<file path="src/rtl/tow_pkg.sv">
// Shared types and helpers for the tug-of-war round controller:
// FSM state encoding, default geometry and width helpers.
package tow_pkg;

    typedef enum logic [2:0] {
        ST_ARMED    = 3'd0,
        ST_SETTLE   = 3'd1,
        ST_SCORE    = 3'd2,
        ST_COOLDOWN = 3'd3,
        ST_OVER     = 3'd4
    } state_e;

    localparam int DEF_ROPE_LEN     = 9;
    localparam int DEF_SETTLE_CYC   = 16;
    localparam int DEF_COOLDOWN_CYC = 2500000;

    function automatic int centre_pos(input int rope_len);
        return (rope_len - 1) / 2;
    endfunction

    // The timer only ever holds 0..max-1, so clog2(max) bits are enough.
    function automatic int timer_w(input int settle_cyc, input int cooldown_cyc);
        int m;
        m = (settle_cyc > cooldown_cyc) ? settle_cyc : cooldown_cyc;
        return (m < 2) ? 1 : $clog2(m);
    endfunction

endpackage

</file>
<file path="src/rtl/tow_timer.sv">
// Loadable up-counter shared by the settle and cooldown phases; clears to zero,
// counts while enabled and parks on the terminal value.
module tow_timer
    import tow_pkg::*;
#(
    parameter int W = 8
) (
    input  logic         clk_i,
    input  logic         rst_ni,
    input  logic         clr_i,
    input  logic         en_i,
    input  logic [W-1:0] term_i,
    output logic         tc_o
);

    logic [W-1:0] cnt_q, cnt_d;

    assign tc_o = (cnt_q == term_i);

    always_comb begin
        cnt_d = cnt_q;
        if (clr_i) begin
            cnt_d = '0;
        end else if (en_i && !tc_o) begin
            cnt_d = cnt_q + W'(1);
        end
    end

    always_ff @(posedge clk_i or negedge rst_ni) begin
        if (!rst_ni) begin
            cnt_q <= '0;
        end else begin
            cnt_q <= cnt_d;
        end
    end

endmodule

</file>
<file path="src/rtl/tow_round_ctrl.sv">
// Round controller for the push-button race latch: settles and scores each
// verdict, re-arms the latch via clear, tracks rope position and game end.
module tow_round_ctrl
    import tow_pkg::*;
#(
    parameter int ROPE_LEN     = DEF_ROPE_LEN,
    parameter int SETTLE_CYC   = DEF_SETTLE_CYC,
    parameter int COOLDOWN_CYC = DEF_COOLDOWN_CYC,
    parameter int POS_W        = $clog2(ROPE_LEN)
) (
    input  logic                clk,
    input  logic                rst,
    input  logic                push,
    input  logic                tie,
    input  logic                right,
    input  logic                new_game,
    output logic                clear,
    output logic [POS_W-1:0]    pos,
    output logic [ROPE_LEN-1:0] rope_led,
    output logic                point_left,
    output logic                point_right,
    output logic                point_tie,
    output logic                game_over,
    output logic                left_wins,
    output logic                right_wins
);

    localparam int                TW          = timer_w(SETTLE_CYC, COOLDOWN_CYC);
    localparam int                CENTRE_I    = centre_pos(ROPE_LEN);
    localparam logic [POS_W-1:0]  CENTRE      = POS_W'(CENTRE_I);
    localparam logic [POS_W-1:0]  POS_MAX     = POS_W'(ROPE_LEN - 1);
    localparam logic [TW-1:0]     SETTLE_TERM = TW'(SETTLE_CYC - 1);
    localparam logic [TW-1:0]     COOL_TERM   = TW'(COOLDOWN_CYC - 1);
    localparam logic [ROPE_LEN-1:0] LED_CENTRE =
        {{(ROPE_LEN-1){1'b0}}, 1'b1} << CENTRE_I;

    state_e              state_q, state_d;
    logic [POS_W-1:0]    pos_q, pos_d;
    logic [ROPE_LEN-1:0] led_q, led_d;
    logic                clear_q, clear_d;
    logic                pl_q, pl_d;
    logic                pr_q, pr_d;
    logic                pt_q, pt_d;
    logic                over_q, over_d;
    logic                lw_q, lw_d;
    logic                rw_q, rw_d;

    logic                tmr_clr;
    logic                tmr_en;
    logic                tmr_tc;
    logic [TW-1:0]       tmr_term;

    tow_timer #(
        .W (TW)
    ) u_timer (
        .clk_i  (clk),
        .rst_ni (rst),
        .clr_i  (tmr_clr),
        .en_i   (tmr_en),
        .term_i (tmr_term),
        .tc_o   (tmr_tc)
    );

    always_comb begin
        state_d  = state_q;
        pos_d    = pos_q;
        clear_d  = clear_q;
        pl_d     = 1'b0;
        pr_d     = 1'b0;
        pt_d     = 1'b0;
        over_d   = over_q;
        lw_d     = lw_q;
        rw_d     = rw_q;
        tmr_clr  = 1'b0;
        tmr_en   = 1'b0;
        tmr_term = (state_q == ST_SETTLE) ? SETTLE_TERM : COOL_TERM;

        if (new_game) begin
            state_d = ST_COOLDOWN;
            tmr_clr = 1'b1;
            pos_d   = CENTRE;
            clear_d = 1'b1;
            over_d  = 1'b0;
            lw_d    = 1'b0;
            rw_d    = 1'b0;
        end else begin
            case (state_q)
                ST_ARMED: begin
                    clear_d = 1'b0;
                    if (push) begin
                        state_d = ST_SETTLE;
                        tmr_clr = 1'b1;
                    end
                end
                ST_SETTLE: begin
                    tmr_en = 1'b1;
                    if (!push) begin
                        state_d = ST_ARMED;
                    end else if (tmr_tc) begin
                        // Verdict is taken here so pulse and pos appear together in SCORE.
                        state_d = ST_SCORE;
                        if (tie) begin
                            pt_d = 1'b1;
                        end else if (right) begin
                            pr_d = 1'b1;
                            if (pos_q != POS_MAX) pos_d = pos_q + POS_W'(1);
                        end else begin
                            pl_d = 1'b1;
                            if (pos_q != '0) pos_d = pos_q - POS_W'(1);
                        end
                    end
                end
                ST_SCORE: begin
                    clear_d = 1'b1;
                    if (pos_q == '0 || pos_q == POS_MAX) begin
                        state_d = ST_OVER;
                        over_d  = 1'b1;
                        lw_d    = (pos_q == '0);
                        rw_d    = (pos_q == POS_MAX);
                    end else begin
                        state_d = ST_COOLDOWN;
                        tmr_clr = 1'b1;
                    end
                end
                ST_COOLDOWN: begin
                    clear_d = 1'b1;
                    tmr_en  = 1'b1;
                    if (tmr_tc) begin
                        state_d = ST_ARMED;
                        clear_d = 1'b0;
                    end
                end
                ST_OVER: begin
                    clear_d = 1'b1;
                    over_d  = 1'b1;
                end
                default: begin
                    state_d = ST_COOLDOWN;
                    tmr_clr = 1'b1;
                    clear_d = 1'b1;
                end
            endcase
        end

        for (int i = 0; i < ROPE_LEN; i++) begin
            led_d[i] = (pos_d == POS_W'(i));
        end
    end

    always_ff @(posedge clk or negedge rst) begin
        if (!rst) begin
            state_q <= ST_COOLDOWN;
            pos_q   <= CENTRE;
            led_q   <= LED_CENTRE;
            clear_q <= 1'b1;
            pl_q    <= 1'b0;
            pr_q    <= 1'b0;
            pt_q    <= 1'b0;
            over_q  <= 1'b0;
            lw_q    <= 1'b0;
            rw_q    <= 1'b0;
        end else begin
            state_q <= state_d;
            pos_q   <= pos_d;
            led_q   <= led_d;
            clear_q <= clear_d;
            pl_q    <= pl_d;
            pr_q    <= pr_d;
            pt_q    <= pt_d;
            over_q  <= over_d;
            lw_q    <= lw_d;
            rw_q    <= rw_d;
        end
    end

    assign clear       = clear_q;
    assign pos         = pos_q;
    assign rope_led    = led_q;
    assign point_left  = pl_q;
    assign point_right = pr_q;
    assign point_tie   = pt_q;
    assign game_over   = over_q;
    assign left_wins   = lw_q;
    assign right_wins  = rw_q;

endmodule

</file>
<file path="config.mk">
export PLATFORM = ihp-sg13g2
export DESIGN_NAME = tow_round_ctrl
export DESIGN_NICKNAME = d
export VERILOG_FILES = /design/src/rtl/tow_pkg.sv /design/src/rtl/tow_timer.sv /design/src/rtl/tow_round_ctrl.sv
export SDC_FILE = /design/constraint.sdc
export NUM_CORES = 1
export LEC_CHECK = 0
export BUFFER_PORTS_ARGS = -buffer_cell sg13g2_buf_2
export CORE_ASPECT_RATIO = 1.2
export CORE_MARGIN = 20
export CORE_UTILIZATION = 54
export DETAILED_ROUTE_END_ITERATION = 10
export PLACE_DENSITY_LB_ADDON = 0.3
export SLEW_MARGIN = 20
export SYNTH_ARGS = -nofsm -noshare
export SYNTH_HDL_FRONTEND = slang
export SYNTH_HIERARCHICAL = 1
export SYNTH_SLANG_ARGS = --single-unit
</file>
<file path="constraint.sdc">
create_clock -name clk -period 2.5 [get_ports clk]
set_input_delay 0.5 -clock clk [delete_from_list [all_inputs] [get_ports clk]]
set_output_delay 0.5 -clock clk [all_outputs]
set_load 0.1 [all_outputs]
</file>
## Word-level counts from Yosys, hierarchy flattened

Index checks and enable logic that the tools add are counted.

| storage, ports and cells | value |
|---|---|
| bits in latches | 0 |
| memory bits (writable) | 0 |
| ROM bits | 0 |
| register bits | 45 |
| memories | 0 |
| input port bits | 6 |

| operators by class | value |
|---|---|
| reduce and logical (&&, ||, !) cells | 16 |
| shifts and indexed selects | 0 |
| eq/ne operators | 21 |
| div/mod/pow operators | 0 |
| bitwise operators | 0 |
| $mul | 0 |
| order comparisons | 0 |
| multiplexer cells | 53 |
| add/subtract/negate cells | 3 |

Operator list:

| kind | number |
|---|---|
| 22-bit 2-to-1 mux | 3 |
| 1-bit 2-to-1 mux | 32 |
| 4-bit 2-to-1 mux | 8 |
| 22-bit by 1-bit adder with 22-bit output, second input constant | 1 |
| 22-bit == test | 1 |
| 3-bit 2-to-1 mux | 6 |
| 4-bit by 3-bit == test with 1-bit output, second input constant | 4 |
| 3-bit case mux with 5 select lines | 1 |
| 4-bit by 2-bit == test with 1-bit output, second input constant | 2 |
| 4-bit == test, second input constant | 2 |
| 4-bit logical NOT | 2 |
| 3-bit by 2-bit == test with 1-bit output, second input constant | 2 |
| 3-bit != test, second input constant | 2 |
| 1-bit case mux with 3 select lines | 2 |
| 2-bit nonzero test | 3 |
| 4-bit by 1-bit adder with 4-bit output, second input constant | 1 |
| 4-bit by 1-bit == test with 1-bit output, second input constant | 1 |
| 2-bit != test, second input constant | 2 |
| 4-bit by 3-bit != test with 1-bit output, second input constant | 1 |
| 4-bit != test, second input constant | 1 |
| 2-bit AND reduction | 2 |
| 4-bit AND reduction | 1 |
| 4-bit nonzero test | 1 |
| 4-bit by 1-bit subtractor with 4-bit output, second input constant | 1 |
| 11 further kinds | 11 |

## Logic depth before layout (Yosys ltp)

Gate-level depths: netlist (run 1).

| depth | value |
|---|---|
| word-level depth | 9 |
| gate-level depth with buffers | 15 |
| gate-level depth less buffers | 12 |

## Cells and area by module

The synthesis (run 1) kept the hierarchy.

By module, submodules not included:

| module | times used | sequential area each (um2) | cells each | area an instance (um2) |
|---|---|---|---|---|
| tow_timer | 1 | 1077.8 | 166 | 2757.9 |
| tow_round_ctrl | 1 | 1126.7 | 157 | 2423.9 |

## Least setup slack after synthesis (run 1)

No wires, ideal clock.

| timing path | value |
|---|---|
| path kind | reg-to-reg |
| start | reg state_q[1] |
| end | reg led_q[1] (netlist: rope_led[1]) |
| cell stages (with the launch flop) | 16 |
| data arrival time | 2.260 ns |
| path buffers | 4 |
| setup slack | 0.121 ns |
| data required time | 2.381 ns |
| path through | dfrbpq_1 buf_8 nor2b_2 nand2_1 xor2_1 nor4_1 nand4_1 or2_1 buf_8 inv_8 buf_16 and4_1 buf_8 nand4_1 a221oi_1 and3_1 |

| on the way | value |
|---|---|
| cells in the longest elaborated chain, start to end | 8 |

Ends and longest elaborated chain:

| element | RTL line | source |
|---|---|---|
| from (decl) | tow_round_ctrl.sv:37 | `state_e state_q, state_d;` |
| from (signal assigned) | tow_round_ctrl.sv:163 | `state_q <= state_d;` |
| 3-bit by 1-bit == test with 1-bit output | tow_round_ctrl.sv:76 | `tmr_term = (state_q == ST_SETTLE) ? SETTLE_TERM : COOL_TERM;` |
| 22-bit 2-to-1 mux | tow_round_ctrl.sv:76 |  |
| via tmr_term[10] | tow_round_ctrl.sv:51 | `logic [TW-1:0] tmr_term;` |
| 22-bit == test | tow_timer.sv:18 | `assign tc_o = (cnt_q == term_i);` |
| via tmr_tc | tow_round_ctrl.sv:50 | `logic tmr_tc;` |
| 4-bit 2-to-1 mux | tow_round_ctrl.sv:99 | `end else if (tmr_tc) begin` |
| 4-bit 2-to-1 mux | tow_round_ctrl.sv:97 | `if (!push) begin` |
| 4-bit 2-to-1 mux | tow_round_ctrl.sv:87 | `case (state_q)` |
| 4-bit 2-to-1 mux | tow_round_ctrl.sv:78 | `if (new_game) begin` |
| 4-bit by 1-bit == test with 1-bit output | tow_round_ctrl.sv:146 | `led_d[i] = (pos_d == POS_W'(i));` |
| via led_d[1] | tow_round_ctrl.sv:39 | `logic [ROPE_LEN-1:0] led_q, led_d;` |
| to (signal assigned) | tow_round_ctrl.sv:165 | `led_q <= led_d;` |
| to (decl) | tow_round_ctrl.sv:39 |  |

The timed path passes the listed nets, and every way through them passes these cells.
A chain may end at the register's enable or synchronous reset.

## Final worst setup path (run 1)

Ends and elaborated chain as after synthesis.

==> impl_results.md, run 1 <==
- Worst relative slew slack: between 80% and 90%
- Finish-stage setup viols: 0
- Synth Instances: about 320
- Status: finished, final reports clean
- Layout cell share with drive strength beyond 1: a little over an eighth
- Drt first pass iters: 4
- Skew-Pair Late Insertion Delay: approximately 0.23 ns
- # fillers: 476
- Die height: roughly 150 um
- Setup repair bufs after CTS: 0
- Fmax: around 0.42 GHz
- Comb power frac: slightly above 10%
- Required time of the critical path: between 2 and 3 ns
- Most used cell, CP: nand4_1
- Clock root buffer: buf_4
- Syn Std Cell Area: approximately 5200 um^2
- CTS tree: built
- Drc violations: 0
- WS Path Type: flop to flop
- Final Hold Vio Count: 0
- Tot GR Track Use: about 6.4%
- H-tree depth: 3
- Diodes inserted: 0
- Flop pwr share: 69.1%
- FP Rows: 27
- Main synth FF type: dfrbpq_1
- Core Area: 9060 um^2
- Nets: ~390
- Drt initial violations: around 150
- Power share of the clock group: around a fifth
- Die area: 19100 um^2
- Yosys warns: 4
- Net Sw Frac: a little under a fifth
- # Taps: 0
- Gpl congestion: ~0.5
- Internal power: about 0.0012 W
- Tmin final: 2.37 ns
- Final Cycle Share: a little over nine tenths
- GRT Residual Overflow: 0
- IO Count: 26
- Hold Buf Count CTS: 0
- Final WL: about 8700 um
- CP max FO: 8
- DP Wirelength: 6620 um
- P_sw: about 0.00026 W
- DR vias: ~2.4k
- Worst setup SP type: flop
- Vias in the first global route: between 2k and 2.5k
- Synth cell types: 39
- Clock slew at reported path FFs: ~0.050 ns
- Slew Viols, Final: 0
- Metal2 wire length: 4980 um
- Slowest CP cell: a221oi_1
- Die W: about 130 um
- Worst path max stage delay: ~0.29 ns
- RSZ-0062 raised after global routing: false
- Post-synthesis sequential element count: 45
- CP cell instances: nor2b_2, nand2_2, xor2_1, nor4_1, nand4_1, or2_1, inv_8, and4_1, nand4_1, a221oi_1, and3_1
- Seq/Total Area, Yosys: 42.5%
- Max_cap viols: 0
- Routed length per instance: ~23 um
- First-pass GRT wire length: about 14000 um
- Final worst slack: about 0.13 ns
- Area Overhead vs Synth: 8.33%
- Pin count of the biggest net entering global routing: 9
- Antenna-violating nets left: 0
- Critical Path End Type: flop
- Pre-CTS setup slack: around 0.06 ns
- CTS Buf Count: 9
- Setup Skew: 0.00517 ns
- LEAKAGE: around 240 nW
- Fin Setup TNS: 0 ns
- Buffer levels on the longest clock path: 2
- Routed Metal4 length: ~290 um
- Power Dens Cells: ~260 nW/um^2
- Mean Syn Cell Area: ~16 um^2
- Num Clock Sinks: 45
- Vias/cell: ~6.2
- Arr. time, crit path: roughly 2.5 ns
- Wire length on Metal3: 3420 um
- Max rail drop VDD: ~1600 uV
- Hold crit path type: flop to flop
- Delay-heaviest family, CP: simple AND/OR/NAND/NOR gates
- Max-fanout violation count: 0
- Port Buf Inserts: 25
- Initial antenna violation count: 0
- CP bufs+invs: 1
- Initial Utilization: 57.2%
- Overall Power: between 0.001 and 0.0015 W
- Tightest Pin Transition: 0.429 ns
==> layer usage <==
layer,share of wire (%),up-vias,global-route usage (%)
Metal1,-,1260,-
Metal2,57,1063,17.2
Metal3,39,58,9.16
Metal4,3.3,0,0
Metal5,0,-,0
==> worst paths after layout <==
check	startpoint	to	slack (ns)	depth (start not counted)
worst max-delay path	state_q[1]	rope_led[1]	0.13	11
min in group asynchronous	rst	pos[0]	0.50	1
worst max register to register	state_q[1]	rope_led[1]	0.13	11
worst min-delay path	game_over	game_over	0.30	2
max in group asynchronous	rst	u_timer/cnt_q[0]	1.45	3
worst min register to register	game_over	game_over	0.30	2
==> logic make-up (layout without fill, tap and decap cells) <==
logic type / after synthesis / in the layout / synth area share (%)
AO/OA/AOI/OAI: 54 / 54 / 10.8
XOR/XNOR: 26 / 26 / 7.28
buffers and inverters: 31 / 79 / 6.34
flip-flops: 45 / 45 / 42.5
multiplexers: 12 / 12 / 4.20
other: 2 / 14 / 0.280
AND/OR/NAND/NOR: 153 / 153 / 28.6
==> synthesized netlist by cell type (all sizes together), types with 8 or more instances <==
cell    number  area share [%]
a21oi       21             4.4
and2        14             2.5
and3         8             2.0
buf         17             4.6
dfrbpq      45              43
inv         14             1.8
mux2        12             4.2
nand2       25             3.5
nand4       11             2.3
nor2        18             2.5
nor2b       20             3.6
nor3        13             2.4
o21ai       24             4.2
or3          9             2.2
xor2        23             6.4
==> stage by stage <==
stage | std cells | utilization, % | hold WS (ns) | area, um^2
2_1_floorplan | 335 | - | 0.318 | 5270
3_3_place_gp | 371 | 60.3 | 0.279 | 5460
3_5_place_dp | 371 | 60.3 | 0.290 | 5460
4_1_cts | 383 | 61.9 | 0.303 | 5610
5_1_grt | 383 | 61.9 | 0.333 | 5610
6_report | 383 | 61.9 | 0.298 | 5610
==> power groups by stage <==
| stage | Sequential (W) | Clock (W) | Combinational (W) |
|---|---|---|---|
| after floorplan | 0.00101 | 0 | 0.000113 |
| final | 0.000994 | 0.000298 | 0.000146 |
| after global placement | 0.00101 | 0 | 0.000141 |
| after global routing | 0.000994 | 0.000339 | 0.000159 |
| after CTS | 0.000994 | 0.000308 | 0.000144 |
| after detailed placement | 0.00101 | 0 | 0.000143 |
==> area by class of cell <==
| type | instances | area (um^2) | area share [%] |
|---|---|---|---|
| Clock inverter | 3 | 16.3 | 0.291 |
| Inverter | 14 | 90.7 | 1.62 |
| Multi-Input combinational cell | 245 | 2640 | 47.0 |
| Tie cell | 14 | 102 | 1.81 |
| Clock buffer | 9 | 131 | 2.33 |
| Timing Repair Buffer | 53 | 432 | 7.69 |
| Sequential cell | 45 | 2200 | 39.3 |
==> worst min-delay path, cell delays in order (launching register included) <==
cell,delay (ns)
dfrbpq_1,0.18
inv_1,0.03
a21oi_1,0.05
==> registers in the layout, indices dropped and copies added (netlist names), 3 cells and up <==
name	count
pos	4
rope_led	9
state_q	3
u_timer/cnt_q	22
==> repair_timing <==
item                                   CTS  global route
setup endpoints to repair                0             5
resized for setup                        0             1
endpoints found under the hold margin    0             0
==> placed cells by master (no fill, tap or decap), drive strengths merged <==
| master | synthesis | final |
|---|---|---|
| nand2b | 7 | 7 |
| nor2b | 20 | 20 |
| buf | 17 | 62 |
| a221oi | 2 | 2 |
| and2 | 14 | 14 |
| o21ai | 24 | 24 |
| nor3 | 13 | 13 |
| or3 | 9 | 9 |
| tielo | 1 | 10 |
| inv | 14 | 17 |
| or2 | 4 | 4 |
| xor2 | 23 | 23 |
| tiehi | 1 | 4 |
| a21oi | 21 | 21 |
| nand4 | 11 | 11 |
| a21o | 4 | 4 |
| mux2 | 12 | 12 |
| xnor2 | 3 | 3 |
| nor2 | 18 | 18 |
| a22oi | 3 | 3 |
| and4 | 5 | 5 |
| dfrbpq | 45 | 45 |
| nand3b | 3 | 3 |
| and3 | 8 | 8 |
| or4 | 2 | 2 |
| nand3 | 7 | 7 |
| nand2 | 25 | 25 |
| nor4 | 7 | 7 |
Power figures use the tool's default switching activity.
==> inputs of run 2 (changes only) <==
Settings changed: CORE_ASPECT_RATIO 1.2 to 0.5.
==> impl_results.md, run 2 (synthesized netlist as in run 1, its figures left out) <==
- Status: finished, final reports clean
- Gpl congestion: 0.490 (+0.31%)
- Final Cycle Share: 94.7% (-0.15 points)
- Worst setup SP type: flop
- Core Area: 8880 um^2 (-2.0%)
- RSZ-0062 raised after global routing: false
- Initial antenna violation count: 0 (unchanged)
- WS Path Type: flop to flop
- IO Count: 26 (unchanged)
- CTS Buf Count: 9 (unchanged)
- Fin Setup TNS: 0 ns (unchanged)
- Die W: 179 um (+38%)
- Required time of the critical path: 2.61 ns (about the same)
- Port Buf Inserts: 25 (unchanged)
- Worst relative slew slack: 79.4% (-3.5 points)
- DP Wirelength: 6970 um (+5.3%)
- Most flop-heavy register: u_timer/cnt_q
- Pin count of the biggest net entering global routing: 9 (unchanged)
- Skew-Pair Late Insertion Delay: 0.23 ns (about the same)
- # fillers: 439 (-7.8%)
- Antenna-violating nets left: 0 (unchanged)
- H-tree depth: 3 (unchanged)
- Fin Hold WS: 0.297 ns (-0.00179 ns)
- Arr. time, crit path: 2.48 ns (about the same)
- CP max FO: 8 (unchanged)
- Tightest Pin Transition: 0.517 ns (+0.0884 ns)
- Initial Utilization: 58.3% (+1.2 points)
- Setup Skew: 0.00529 ns (+0.000125 ns)
- Fmax: 0.422 GHz (+0.16%)
- # Taps: 0 (unchanged)
- Clock root buffer: buf_4
- Final Hold Vio Count: 0 (unchanged)
- Num Clock Sinks: 45 (unchanged)
- First-pass GRT wire length: 14600 um (+6.6%)
- Buffer levels on the longest clock path: 2 (unchanged)
- Routed length per instance: 23.1 um (+1.9%)
- Hold crit path type: flop to flop
- Critical Path End Type: flop
- Drc violations: 0 (unchanged)
- Commonest non-fill, non-tap cell in the layout: dfrbpq_1
- DR vias: 2420 (+1.6%)
- Max-fanout violation count: 0 (unchanged)
- LEAKAGE: 233 nW (-3.0%)
- FP Rows: 17 (-37%)
- Diodes inserted: 0 (unchanged)
- Slew Viols, Final: 0 (unchanged)
- Drt initial violations: 154 (+4.8%)
- Finish-stage setup viols: 0 (unchanged)
- Max rail drop VDD: 1540 uV (-4.6%)
- Tmin final: 2.37 ns (-0.00377 ns)
- Final core occ: 63.4% (+1.5 points)
- Power Dens Cells: 254 nW/um^2 (-0.74%)
- Most frequent cells in the layout: dfrbpq_1 (45), buf_2 (28), buf_1 (27)
- Die area: 19500 um^2 (+2.3%)
- Drt first pass iters: 4 (unchanged)
- Tot GR Track Use: 6.41% (+0.010 points)
- Layout cell share with drive strength beyond 1: 13.5% (+0.45 points)
- GRT Residual Overflow: 0 (unchanged)
- Vias/cell: 6.29 (+1.1%)
- Clock slew at reported path FFs: 0.04 ns (about the same)
- Area Overhead vs Synth: 8.68%
- Max_cap viols: 0 (unchanged)
- Vias in the first global route: 2430 (+4.8%)
- Number of flip-flops in the largest register: 22 (unchanged)
- Final WL: 8900 um (+2.4%)
- Nets: 390 (+0.52%)
- Die height: 109 um (-26%)
- CTS tree: built
## run 2: what timing repair did
| action | 4_1_cts | 5_1_grt |
|---|---|---|
| setup buffers | 0 | 2 |
| pin swaps | 0 | 2 |
| resized for setup | 1 | 0 |
| hold buffers | 0 | 0 |
| setup endpoints to repair | 1 | 4 |
| cloned | 0 | 0 |
## run 2: layout make-up
type                       count  area [um^2]  area share [%]
clock buffer                   9          131            2.32
clock inverter                 3         16.3           0.290
inverter                      14         90.7            1.61
multi-input combinational    245         2640            46.8
sequential                    45         2200            39.1
tie                           14          102            1.80
timing repair buffer          55          450            7.99
## run 2: report_power, final
part           internal [W]  total [W]  switching (W)
Clock              0.000136   0.000291       0.000156
Sequential         0.000987   0.000994     0.00000738
Combinational     0.0000496   0.000147      0.0000970
## run 2: critical path, stage by stage (launching register included)
cell and delay (ns):
dfrbpq_1 0.20, nor2b_2 0.16, nand2_2 0.20, xor2_1 0.14, nor4_1 0.18, nand4_1 0.15, or2_1 0.27, inv_8 0.05
and4_1 0.23, nand4_1 0.23, a221oi_1 0.19, buf_2 0.13, and3_1 0.12
## run 2: stage by stage
stage	cells	cell area, um^2	worst slack (ns)	power (W)
6_report	385	5630	0.132	0.00143
5_1_grt	385	5630	0.0126	0.00149
4_1_cts	383	5620	0.115	0.00145
3_5_place_dp	371	5460	0.0188	0.00115
3_3_place_gp	371	5460	0.147	0.00114
2_1_floorplan	335	5270	0.121	0.00112
## run 2: final timing paths
| kind | from | endpoint | slack, ns | cells after the start |
|---|---|---|---|---|
| max in group asynchronous | rst | rope_led[3] | 1.41 | 4 |
| hold reg to reg | game_over | game_over | 0.30 | 2 |
| setup reg to reg | state_q[1] | rope_led[1] | 0.13 | 12 |
| hold / removal | game_over | game_over | 0.30 | 2 |
| setup / recovery | state_q[1] | rope_led[1] | 0.13 | 12 |
| min in group asynchronous | rst | u_timer/cnt_q[14] | 0.48 | 1 |
## run 2: routing by layer
metal,GRT usage (%),routed length (um)
Metal3,11.0,4160
Metal2,15.0,4660
Metal5,0,0
Metal4,0,89
==> inputs of run 3 (changes only) <==
Settings changed: RECOVER_POWER set to 25.
==> impl_results.md, run 3 (synthesized netlist as in run 1, its figures left out) <==
- Status: finished, final reports clean
- CP max FO: 8 (unchanged)
- Required time of the critical path: 2.61 ns (about the same)
- Commonest non-fill, non-tap cell in the layout: dfrbpq_1
- Layout cell share with drive strength beyond 1: 12.7% (-0.78 points)
- CTS tree: built
- Max_cap viols: 0 (unchanged)
- Nets: 390 (unchanged)
- Tmin final: 2.37 ns (-0.00160 ns)
- Final Hold Vio Count: 0 (unchanged)
- Arr. time, crit path: 2.48 ns (about the same)
- DR vias: 2423 (+0.12%)
- Initial Utilization: 58.3% (unchanged)
- Final instance area: 5630 um^2 (about the same)
- Hold crit path type: flop to flop
- Final WL: 8920 um (+0.18%)
- Fmax: 0.423 GHz (about the same)
- FP Rows: 17 (unchanged)
- Drt initial violations: 147 (-4.5%)
- Overall Power: 0.00143 W (about the same)
- First-pass GRT wire length: 14600 um (unchanged)
- # Taps: 0 (unchanged)
- Final Cycle Share: 94.6% (about the same)
- Max-fanout violation count: 0 (unchanged)
- Routed length per instance: 23.2 um (+0.18%)
- Pin count of the biggest net entering global routing: 9 (unchanged)
- Core Area: 8880 um^2 (unchanged)
- Max rail drop VDD: 1550 uV (+0.62%)
- RSZ-0062 raised after global routing: false
- Num Clock Sinks: 45 (unchanged)
- CTS Buf Count: 9 (unchanged)
- Worst R2R Path Depth: 12 (unchanged)
- Most frequent cells in the layout: dfrbpq_1 (45), buf_1 (30), buf_2 (25)
- Tot GR Track Use: 6.41% (unchanged)
- Area Overhead vs Synth: 8.58% (about the same)
- Crit Reg-Reg Startpoint: state_q[1]
- IO Count: 26 (unchanged)
- R2r setup slk: 0.13 ns (about the same)
- Number of flip-flops in the largest register: 22 (unchanged)
- Setup Skew: 0.00607 ns (+0.000779 ns)
- Die area: 19500 um^2 (unchanged)
- DP Wirelength: 6970 um (unchanged)
- Final worst slack: 0.134 ns (+0.00159 ns)
- Clock root buffer: buf_4
- Slew Viols, Final: 0 (unchanged)
- Worst setup SP type: flop
- Most flop-heavy register: u_timer/cnt_q
- Worst relative slew slack: 78.5% (-0.92 points)
- Buffer levels on the longest clock path: 2 (unchanged)
- Hold Buf Count CTS: 0 (unchanged)
- GRT Residual Overflow: 0 (unchanged)
- Drc violations: 0 (unchanged)
- Vias/cell: 6.29 (+0.12%)
- Worst setup path end: rope_led[1]
- Pre-CTS setup slack: 0.0188 ns (unchanged)
- Die W: 179 um (unchanged)
- WS Path Type: flop to flop
- Drt first pass iters: 4 (unchanged)
- Diodes inserted: 0 (unchanged)
- Gpl congestion: 0.490 (unchanged)
- Initial antenna violation count: 0 (unchanged)
- Fin Setup TNS: 0 ns (unchanged)
- Crit path launch: state_q[1]
- Antenna-violating nets left: 0 (unchanged)
- Skew-Pair Late Insertion Delay: 0.23 ns (about the same)
- Finish-stage setup viols: 0 (unchanged)
- Clock slew at reported path FFs: 0.04 ns (about the same)
- Placed instance area: 5460 um^2 (unchanged)
- Power Dens Cells: 255 nW/um^2 (+0.17%)
- Vias in the first global route: 2430 (unchanged)
- Critical Path End Type: flop
- Die height: 109 um (unchanged)
- Tightest Pin Transition: 0.540 ns (+0.0230 ns)
- H-tree depth: 3 (unchanged)
- LEAKAGE: 233 nW (about the same)
- R2R Path End: rope_led[1]
- Port Buf Inserts: 25 (unchanged)
## run 3: routing by layer
metal | vias up | wire [um] | track usage, % | share of wire, %
Metal4 | 0 | 114 | 0 | 1.3
Metal5 | - | 0 | 0 | 0
Metal1 | 1263 | - | - | -
Metal2 | 1127 | 4690 | 15.0 | 53
Metal3 | 33 | 4120 | 11.0 | 46
## run 3: how the worst min path moves through the flow
| stage | slack (ns) | depth (start not counted) | to | start |
|---|---|---|---|---|
| floorplan | 0.32 | 2 | u_timer/cnt_q[20] | u_timer/cnt_q[20] |
| global placement | 0.28 | 2 | game_over | game_over |
| detailed placement | 0.29 | 2 | game_over | game_over |
| CTS | 0.30 | 2 | game_over | game_over |
| global route | 0.32 | 2 | game_over | game_over |
| finish | 0.30 | 2 | game_over | game_over |
## run 3: critical path, cell delays in order (launching register included)
cell      delay, ns
dfrbpq_1       0.20
nor2b_2        0.16
nand2_2        0.20
xor2_1         0.14
nor4_1         0.18
nand4_1        0.15
or2_1          0.27
inv_8          0.05
and4_1         0.23
nand4_1        0.23
a221oi_1       0.19
buf_2          0.13
and3_1         0.12
## run 3: what timing repair did
item / 4_1_cts / 5_1_grt
pin swaps: 0 / 2
endpoints found under the setup margin: 1 / 4
gates resized for setup: 1 / 0
setup buffers: 0 / 2
## run 3: stage by stage
stage / utilization, % / cells / hold slack, ns
after floorplan: - / 335 / 0.318
after global routing: 63.3 / 385 / 0.322
after CTS: 63.2 / 383 / 0.301
final: 63.3 / 385 / 0.297
after detailed placement: 61.5 / 371 / 0.287
after global placement: 61.5 / 371 / 0.278
## run 3: layout make-up
type                            count  area, um^2
Multi-Input combinational cell    245        2640
Inverter                           14        90.7
Fill cell                         442        3260
Tie cell                           14         102
Timing Repair Buffer               55         445
Clock buffer                        9         131
Clock inverter                      3        16.3
Sequential cell                    45        2200
## run 3: power breakdown
| group | switching (W) | total, W | internal [W] |
|---|---|---|---|
| sequential | 0.00000736 | 0.000994 | 0.000987 |
| clock | 0.000157 | 0.000293 | 0.000136 |
| combinational | 0.0000970 | 0.000146 | 0.0000491 |
| total | 0.000262 | 0.00143 | 0.00117 |
